## config.mk

```make
export PLATFORM = ihp-sg13g2
export DESIGN_NAME = perceptron_backprop_flat
export DESIGN_NICKNAME = d
export VERILOG_FILES = /design/src/rtl/perceptron_backprop_if.sv /design/src/rtl/perceptron_backprop.sv /design/src/flat_wrapper.sv
export SDC_FILE = /design/constraint.sdc
export NUM_CORES = 2
export LEC_CHECK = 0
export BUFFER_PORTS_ARGS = -buffer_cell sg13g2_buf_4
export CAP_MARGIN = 20
export CORE_AREA = 22 22 705 367
export CTS_BUF_LIST = sg13g2_buf_2
export CTS_CLUSTER_DIAMETER = 100
export DETAILED_ROUTE_END_ITERATION = 7
export DIE_AREA = 0 0 727 389
export HOLD_SLACK_MARGIN = 0.03
export PLACE_DENSITY = 0.7
export SYNTH_ARGS = -nofsm -noshare
export SYNTH_HDL_FRONTEND = slang
export SYNTH_SLANG_ARGS = --single-unit
export TNS_END_PERCENT = 5
```

## constraint.sdc

```tcl
create_clock -name clk -period 6.5 [get_ports clk]
set_input_delay 0.65 -clock clk [delete_from_list [all_inputs] [get_ports clk]]
set_output_delay 0.65 -clock clk [all_outputs]
set_load 0.005 [all_outputs]
```

## src/rtl/perceptron_backprop_if.sv

```systemverilog
// Signal bundle between a perceptron training controller and the backprop engine.
// A sample moves on the rising edge where start_valid && start_ready. Once valid is raised, the sample is held until that edge.
`ifndef FP_WIDTH
`define FP_WIDTH 16
`endif

interface perceptron_backprop_if #(
   parameter int WIDTH = `FP_WIDTH,
   parameter int N     = 4
);
   logic                    load_en;
   logic signed [WIDTH-1:0] w_in [N];
   logic signed [WIDTH-1:0] b_in;
   logic                    start_valid;
   logic                    start_ready;
   logic signed [WIDTH-1:0] x [N];
   logic signed [WIDTH-1:0] z;
   logic signed [WIDTH-1:0] dy;
   logic signed [WIDTH-1:0] lr;
   logic signed [WIDTH-1:0] w_out [N];
   logic signed [WIDTH-1:0] b_out;
   logic signed [WIDTH-1:0] dx [N];
   logic                    busy;
   logic                    done;
   logic [2:0]              state_dbg;

   modport master (
      output load_en, w_in, b_in, start_valid, x, z, dy, lr,
      input  start_ready, w_out, b_out, dx, busy, done, state_dbg
   );
   modport slave (
      input  load_en, w_in, b_in, start_valid, x, z, dy, lr,
      output start_ready, w_out, b_out, dx, busy, done, state_dbg
   );
endinterface

```

## src/rtl/perceptron_backprop.sv

```systemverilog
// Backward pass and SGD weight update for a single ReLU perceptron.
// The engine owns the weight and bias registers. It updates one element per cycle.
`ifndef FP_WIDTH
`define FP_WIDTH 16
`endif

module perceptron_backprop #(
   parameter int WIDTH = `FP_WIDTH,
   parameter int FRAC  = 8,
   parameter int N     = 4
) (
   input logic clk,
   input logic rst_n,
   perceptron_backprop_if.slave bus
);
   typedef enum logic [2:0] {S_IDLE, S_DELTA, S_UPDATE, S_BIAS, S_DONE} state_t;
   localparam int IW = (N > 1) ? $clog2(N) : 1;

   function automatic logic signed [WIDTH-1:0] sat(input logic signed [2*WIDTH:0] v);
      logic signed [2*WIDTH:0] hi;
      logic signed [2*WIDTH:0] lo;
      hi = {{(WIDTH+2){1'b0}}, {(WIDTH-1){1'b1}}};
      lo = {{(WIDTH+2){1'b1}}, {(WIDTH-1){1'b0}}};
      if (v > hi)      sat = hi[WIDTH-1:0];
      else if (v < lo) sat = lo[WIDTH-1:0];
      else             sat = v[WIDTH-1:0];
   endfunction

   state_t                  state, state_nx;
   logic [IW-1:0]           idx;
   logic signed [WIDTH-1:0] x_r [N];
   logic signed [WIDTH-1:0] z_r, dy_r, lr_r, d_r, step_r, b_r;
   logic signed [WIDTH-1:0] w_r [N];
   logic signed [WIDTH-1:0] dx_r [N];
   logic                    done_r;

   logic                      accept, load_take;
   logic signed [WIDTH-1:0]   d_next, step_next, w_cur, dx_next, upd, w_new, b_new;
   logic signed [2*WIDTH-1:0] step_prod, dx_prod, upd_prod;
   logic signed [WIDTH:0]     w_diff, b_diff;

   // done is registered one cycle after the DONE state, so start_ready stays low until the cycle after done.
   assign load_take       = (state == S_IDLE) && bus.load_en;
   assign bus.start_ready = (state == S_IDLE) && !bus.load_en && !done_r;
   assign accept          = bus.start_valid && bus.start_ready;
   assign bus.busy        = (state != S_IDLE);
   assign bus.done        = done_r;
   assign bus.state_dbg   = 3'(state);
   assign bus.w_out       = w_r;
   assign bus.b_out       = b_r;
   assign bus.dx          = dx_r;

   always_comb begin
      d_next    = (z_r > 0) ? dy_r : '0;
      step_prod = lr_r * d_next;
      step_next = sat(step_prod >>> FRAC);
      w_cur     = w_r[idx];
      dx_prod   = d_r * w_cur;
      dx_next   = sat(dx_prod >>> FRAC);
      upd_prod  = step_r * x_r[idx];
      upd       = sat(upd_prod >>> FRAC);
      w_diff    = w_cur - upd;
      w_new     = sat(w_diff);
      b_diff    = b_r - step_r;
      b_new     = sat(b_diff);
   end

   always_comb begin
      state_nx = state;
      case (state)
         S_IDLE:   if (accept) state_nx = S_DELTA;
         S_DELTA:  state_nx = S_UPDATE;
         S_UPDATE: if (idx == IW'(N-1)) state_nx = S_BIAS;
         S_BIAS:   state_nx = S_DONE;
         S_DONE:   state_nx = S_IDLE;
         default:  state_nx = S_IDLE;
      endcase
   end

   always_ff @(posedge clk or negedge rst_n) begin
      if (!rst_n) state <= S_IDLE;
      else        state <= state_nx;
   end

   always_ff @(posedge clk or negedge rst_n) begin
      if (!rst_n) begin
         idx    <= '0;
         z_r    <= '0;
         dy_r   <= '0;
         lr_r   <= '0;
         d_r    <= '0;
         step_r <= '0;
         b_r    <= '0;
         done_r <= 1'b0;
         for (int i = 0; i < N; i++) begin
            x_r[i]  <= '0;
            w_r[i]  <= '0;
            dx_r[i] <= '0;
         end
      end else begin
         done_r <= (state == S_DONE);
         case (state)
            S_IDLE: begin
               if (load_take) begin
                  w_r <= bus.w_in;
                  b_r <= bus.b_in;
               end else if (accept) begin
                  x_r  <= bus.x;
                  z_r  <= bus.z;
                  dy_r <= bus.dy;
                  lr_r <= bus.lr;
                  idx  <= '0;
               end
            end
            S_DELTA: begin
               d_r    <= d_next;
               step_r <= step_next;
            end
            S_UPDATE: begin
               // dx uses the weight value from before this cycle's update.
               dx_r[idx] <= dx_next;
               w_r[idx]  <= w_new;
               idx       <= idx + IW'(1);
            end
            S_BIAS:  b_r <= b_new;
            default: ;
         endcase
      end
   end
endmodule

```

## src/flat_wrapper.sv

```systemverilog
// flat-port wrapper written by rule: the top's interface ports become plain ports
module perceptron_backprop_flat 
#(
   parameter int WIDTH = `FP_WIDTH,
   parameter int FRAC  = 8,
   parameter int N     = 4
)
  (clk, rst_n, bus_load_en, bus_w_in, bus_b_in, bus_start_valid, bus_x, bus_z, bus_dy, bus_lr, bus_start_ready, bus_w_out, bus_b_out, bus_dx, bus_busy, bus_done, bus_state_dbg);
  perceptron_backprop_if #(.WIDTH(WIDTH), .N(N)) bus_i ();
  input logic clk;
  input logic rst_n;
  input wire logic [$bits(bus_i.load_en)-1:0] bus_load_en;
  input wire logic [$bits(bus_i.w_in)-1:0] bus_w_in;
  input wire logic [$bits(bus_i.b_in)-1:0] bus_b_in;
  input wire logic [$bits(bus_i.start_valid)-1:0] bus_start_valid;
  input wire logic [$bits(bus_i.x)-1:0] bus_x;
  input wire logic [$bits(bus_i.z)-1:0] bus_z;
  input wire logic [$bits(bus_i.dy)-1:0] bus_dy;
  input wire logic [$bits(bus_i.lr)-1:0] bus_lr;
  output wire logic [$bits(bus_i.start_ready)-1:0] bus_start_ready;
  output wire logic [$bits(bus_i.w_out)-1:0] bus_w_out;
  output wire logic [$bits(bus_i.b_out)-1:0] bus_b_out;
  output wire logic [$bits(bus_i.dx)-1:0] bus_dx;
  output wire logic [$bits(bus_i.busy)-1:0] bus_busy;
  output wire logic [$bits(bus_i.done)-1:0] bus_done;
  output wire logic [$bits(bus_i.state_dbg)-1:0] bus_state_dbg;
  assign bus_i.load_en = bus_load_en;
  assign bus_i.w_in = {>>{bus_w_in}};
  assign bus_i.b_in = bus_b_in;
  assign bus_i.start_valid = bus_start_valid;
  assign bus_i.x = {>>{bus_x}};
  assign bus_i.z = bus_z;
  assign bus_i.dy = bus_dy;
  assign bus_i.lr = bus_lr;
  assign bus_start_ready = bus_i.start_ready;
  assign bus_w_out = {>>{bus_i.w_out}};
  assign bus_b_out = bus_i.b_out;
  assign bus_dx = {>>{bus_i.dx}};
  assign bus_busy = bus_i.busy;
  assign bus_done = bus_i.done;
  assign bus_state_dbg = bus_i.state_dbg;
  perceptron_backprop #(.WIDTH(WIDTH), .FRAC(FRAC), .N(N)) u_core (.clk(clk), .rst_n(rst_n), .bus(bus_i));
endmodule
```

# [After elaboration in Yosys (flattened, before gate mapping)]
# Cells that the tools add are included.
[totals] mem_count=0 latchBits=0 ram_bits=0 elab_cells=98 in_bits=196 output_inout_bits=150 mem_bits_ro=0 reg_bits=294
[op_classes] n_reduce_logical=16 n_bitwise=2 muxes=31 order_cmp=13 n_eq_ne=9 n_mul=3 shifts=0 n_addsub=3 div_mod_pow=0
[ops] op="16-bit 2-to-1 mux" n=17
[ops] op="64-bit bitwise mux" n=2
[ops] op="64-bit case mux with 2 select lines" n=1
[ops] op="16-bit by 16-bit multiplier with 32-bit output" n=3
[ops] op="24-bit by 16-bit > comparator with 1-bit output (second input constant)" n=3
[ops] op="24-bit by 16-bit less-than comparator with 1-bit output (second input constant)" n=3
[ops] op="16-bit binary-select mux with 2-bit select" n=2
[ops] op="64-bit 2-to-1 mux" n=1
[ops] op="17-bit by 16-bit > comparator with 1-bit output (second input constant)" n=2
[ops] op="17-bit by 16-bit less-than comparator with 1-bit output (second input constant)" n=2
[ops] op="16-bit by 16-bit subtractor with 17-bit output" n=2
[ops] op="16-bit demux with 2-bit select" n=1
[ops] op="16-bit case mux with 2 select lines" n=1
[ops] op="16-bit by 1-bit > comparator with 1-bit output (second input constant)" n=1
[ops] op="3-bit case mux with 4 select lines" n=1
[ops] op="3-bit by 2-bit == test with 1-bit output (second input constant)" n=2
[ops] op="3-bit 2-to-1 mux" n=2
[ops] op="2-bit by 1-bit != test with 1-bit output (second input constant)" n=3
[ops] op="2-bit AND reduction" n=3
[ops] op="3-bit AND reduction" n=2
[ops] op="1-bit logical AND" n=5
[ops] op="2-bit 2-to-1 mux" n=2
[ops] op="2-bit case mux with 2 select lines" n=1
[ops] op="2-bit nonzero test" n=2
[ops] op="other kinds (12)" n=13

# [Longest topological paths before layout]
[depth] depth_word=14 mapped_depth=61 mapped_depth_nobuf=41

# [Worst setup path before layout]
# OpenSTA, ideal clock, no wires.
[synth_path] kind="register to register" start="register u_core.idx[1]" end="register u_core.w_r, in the netlist u_core.bus.w_out[30]" slack_ps=226 t_required_ps=6362 synth_period_minus_slack_ps=6274 stages_incl_launch_ff=57 n_path_buf=15 t_arrival_ps=6136 cell_sequence="dfrbpq_1 buf_8 buf_16 mux2_1 buf_2 a22oi_1 buf_2 xnor2_1 xnor2_1 buf_4 a21o_1 buf_1 nand4_1 buf_2 a21o_1 a221oi_1 buf_2 and3_1 [... 21 more ...] buf_8 o21ai_1 buf_4 a21oi_2 nor2_2 a21oi_2 o21ai_1 a221oi_1 buf_4 nor3_1 o21ai_1 nand3_1 a221oi_1 nand2b_1 buf_4 and4_1 nor4_2 a221oi_1"
[synth_between] elab_chain_cells=14
[synth_lines] item="start: declaration" line_no="perceptron_backprop.sv:30" rtl="logic [IW-1:0] idx;"
[synth_lines] item="start signal: assignment" line_no="perceptron_backprop.sv:123" rtl="idx <= idx + IW'(1);"
[synth_lines] item="2-bit NOT with 3-bit output (implied by the code) *" line_no="perceptron_backprop.sv:57, perceptron_backprop.sv:60, perceptron_backprop.sv:122"
[synth_lines] item="16-bit binary-select mux with 2-bit select" line_no="perceptron_backprop.sv:60" rtl="upd_prod = step_r * x_r[idx];"
[synth_lines] item="16-bit 2-to-1 mux (implied by the code) (2 in a row)" line_no="perceptron_backprop.sv:60"
[synth_lines] item="16-bit by 16-bit multiplier with 32-bit output" line_no="perceptron_backprop.sv:60"
[synth_lines] item="24-bit by 16-bit less-than comparator with 1-bit output" line_no="perceptron_backprop.sv:25" rtl="else if (v < lo) sat = lo[WIDTH-1:0];"
[synth_lines] item="16-bit 2-to-1 mux" line_no="perceptron_backprop.sv:25"
[synth_lines] item="16-bit 2-to-1 mux" line_no="perceptron_backprop.sv:24" rtl="if (v > hi) sat = hi[WIDTH-1:0];"
[synth_lines] item="16-bit by 16-bit subtractor with 17-bit output" line_no="perceptron_backprop.sv:62" rtl="w_diff = w_cur - upd;"
[synth_lines] item="17-bit by 16-bit less-than comparator with 1-bit output" line_no="perceptron_backprop.sv:25"
[synth_lines] item="16-bit 2-to-1 mux" line_no="perceptron_backprop.sv:25"
[synth_lines] item="16-bit 2-to-1 mux" line_no="perceptron_backprop.sv:24"
[synth_lines] item="64-bit bitwise mux *" line_no="perceptron_backprop.sv:122" rtl="w_r[idx] <= w_new;"
[synth_lines] item="64-bit case mux with 2 select lines *" line_no="perceptron_backprop.sv:102" rtl="case (state)"
[synth_lines] item="end signal: assignment" line_no="perceptron_backprop.sv:105" rtl="w_r <= bus.w_in;"
[synth_lines] item="end signal: indexed assignment" line_no="perceptron_backprop.sv:122"
[synth_lines] item="end: declaration" line_no="perceptron_backprop.sv:33" rtl="logic signed [WIDTH-1:0] w_r [N];"
# Every way passes the cells marked *; elsewhere a longest branch is shown, timed or not. The select of a mux whose other input is x is not followed.
# A chain may end at the register's enable or synchronous reset.

# [Worst setup path after layout]
[layout_path] start="register u_core.idx[1]" end="register u_core.w_r, in the netlist u_core.bus.w_out[46]"
# The elaborated chain is that of the path after synthesis.

==> results.cfg <==
[status]
outcome = complete, but fails checks
violations = negative setup slack

[cts]
h-tree-depth = 3
cts.sinks = 294
cts_tree = built
clk_pin_slew_ps = 100
clk-insertion-delay-late_ps = 670
cts_made_buffers = 49
clockBufferDepth = 3
cts_root_buf = buf_2

[finish]
n_antenna_cell = 0
finalCoreUtilization_pct = 50.8
layout-area-overhead-vs-synth_pct = 16.8
drive_gt1_share_pct = 8.63
layout.nets = 11000
stdcell_area_um2 = 119000

[detailed_routing]
vias = 66600
totalWireLength_um = 308000
first_iter_violations = 4738
drc = 0
wire_per_inst_um = 28.6
via_per_inst = 6.19
ant_nets = 0
dr.pass1.iters = 5

[logic_synthesis]
avgSynthCellArea_um2 = 11.5
synthXorXnorAreaFrac_pct = 23.0
synth_comb_area_leader = simple AND/OR/NAND/NOR gates
syn-num-nets = 9100
yosysWarnings = 1
yosysSeqAreaShare_pct = 14.1
ys_dominant_reg_cell = dfrbpq_1
synth_largest_area_cell = xnor2_1
synth_top_area_share_pct = 17.4
synth_area_leaders = xnor2_1 17%, dfrbpq_1 14%, nand2_1 9.7%, o21ai_1 7.9%, buf_1 5.7%
synthCells = 8904
yosys-mux-area-fraction_pct = 4.45
post-synth-top-count-cell = nand2_1
synth_compound_area_share_pct = 20.1
synth_cell_types = 40
netlist_area_um2 = 102000
ys_ff_latch = 294
synth-simple-area-share_pct = 26.6
synth_common_cells = 1362 x nand2_1, 1222 x xnor2_1, 892 x o21ai_1

[sta]
period_share_pct = 115
final-hold-violation-count = 0
drv_fanout = 0
rsz0062_at_grt = yes
tightest_slew_ps = 741
setup_ws_ps = -946
slew_violations = 0
finClkSkew_ps = 87.7
min_period_ps = 7450
max_freq_mhz = 134
slew_headroom_pct = 70.5
setup_violations = 124

[setup_path]
crit_start = u_core.idx[1]
worst_setup_path_start_kind = register
worst_path_largest_cell_delay_ps = 250
timing.rr.end = u_core.bus.w_out[46]
path_delay_family = buffers and inverters
r2r_cells = 67
timing.critical_path.to = u_core.bus.w_out[46]
reg2reg_from = u_core.idx[1]
cp-end-kind = register
cpMostUsedCell = buf_1
required_ps = 7020
r2r_slack_ps = -950
path_max_fanout = 7
arrival_ps = 7960
worst-setup-path-type = reg -> reg
worst-path-stages = 67
critPathSlowestCell = dfrbpq_2
path_buf_inv = 33

[placed_design]
place_hpwl_um = 265000
globalplace.congestion = 0.575
port-buffer-count = 345
dpl_cell_area_um2 = 116000

[global_routing]
grt_pass1_wl_um = 454000
antenna_found_initial = 2
grt_max_degree = 9
grt_pass1_vias = 64500
grt_overflow = 0
track_usage_pct = 13.4

[floorplanning]
std_cell_rows = 91
ioPinCount = 346
initial_utilization_pct = 43.5
die_w_um = 727
core-area_um2 = 235000
dieArea_um2 = 283000
die_h_um = 389
taps = 0

[job]
cap_violations = 0

[min_path]
holdCritPathClass = in -> reg
==> placed cells by master (no fill, tap or decap), drive strengths merged, types with 205 or more instances in the layout <==
cell type	instances
a21o	216
a21oi	584
a22oi	281
and2	205
buf	3022
dfrbpq	294
inv	259
nand2	1365
nor2	698
o21ai	892
xnor2	1222
xor2	392
==> cell type report <==
type,count,area (um2)
flip-flops and latches,294,14400
fillers,14100,116000
clock buffers,49,445
repair buffers,2986,26900
clock inverters,9,83.5
inverters,250,1370
multi-input cells,7178,76100
==> how the worst min path moves through the flow <==
| stage | startpoint | end | depth (start not counted) |
|---|---|---|---|
| 6_report | bus_z[15] | u_core.z_r[15] | 3 |
| 5_1_grt | bus_dy[14] | u_core.dy_r[14] | 2 |
| 4_1_cts | bus_lr[3] | u_core.lr_r[3] | 3 |
| 3_5_place_dp | u_core.bus.dx[21] | u_core.bus.dx[21] | 2 |
| 3_3_place_gp | u_core.bus.dx[12] | u_core.bus.dx[12] | 2 |
| 2_1_floorplan | u_core.bus.dx[0] | u_core.bus.dx[0] | 2 |
==> layer usage <==
metal | wire length, um | share of wire (%) | global-route usage (%)
Metal5 | 2950 | 0.96 | 0.320
Metal3 | 159000 | 52 | 26.0
Metal4 | 20000 | 6.5 | 0.859
Metal2 | 126000 | 41 | 26.4
==> worst min-delay path: stages <==
cell and delay (ps):
buf_4 60, nand2_1 50, o21ai_1 50
==> logic make-up after synthesis <==
| family | Yosys count |
|---|---|
| buffers and inverters | 1432 |
| xor gates and xnor gates | 1614 |
| DFF | 294 |
| and+or+nand+nor | 3294 |
| AOI/OAI and AO/OA | 2056 |
| muxes | 214 |
==> flip-flops by register name, indices dropped and copies added, names as in the netlist <==
signal / count
u_core.x_r: 64
u_core.bus.b_out: 16
u_core.lr_r: 16
u_core.bus.done: 1
u_core.bus.w_out: 64
u_core.bus.dx: 64
u_core.z_r: 16
u_core.d_r: 16
u_core.idx: 2
u_core.step_r: 16
u_core.dy_r: 16
u_core.bus.state_dbg: 3
==> what timing repair did <==
item | in CTS | in global routing
pin swaps | 122 | 97
hold buffers | 0 | 13
resized for setup | 91 | 69
endpoints found under the setup margin | 144 | 144
endpoints found under the hold margin | 0 | 13
setup buffers | 143 | 97
==> through the flow <==
step	instances	hold WS [ps]	setup WS, ps	TNS [ps]
3_3_place_gp	10500	276	-665	-63110
6_report	10800	167	-946	-68610
5_1_grt	10800	33.3	-1520	-149150
4_1_cts	10700	31.4	-542	-48740
3_5_place_dp	10500	284	-934	-99490
2_1_floorplan	8904	270	226	0
Power is not shown: default switching activity piles up to over one toggle a cycle in this logic, so the estimate is an artifact.
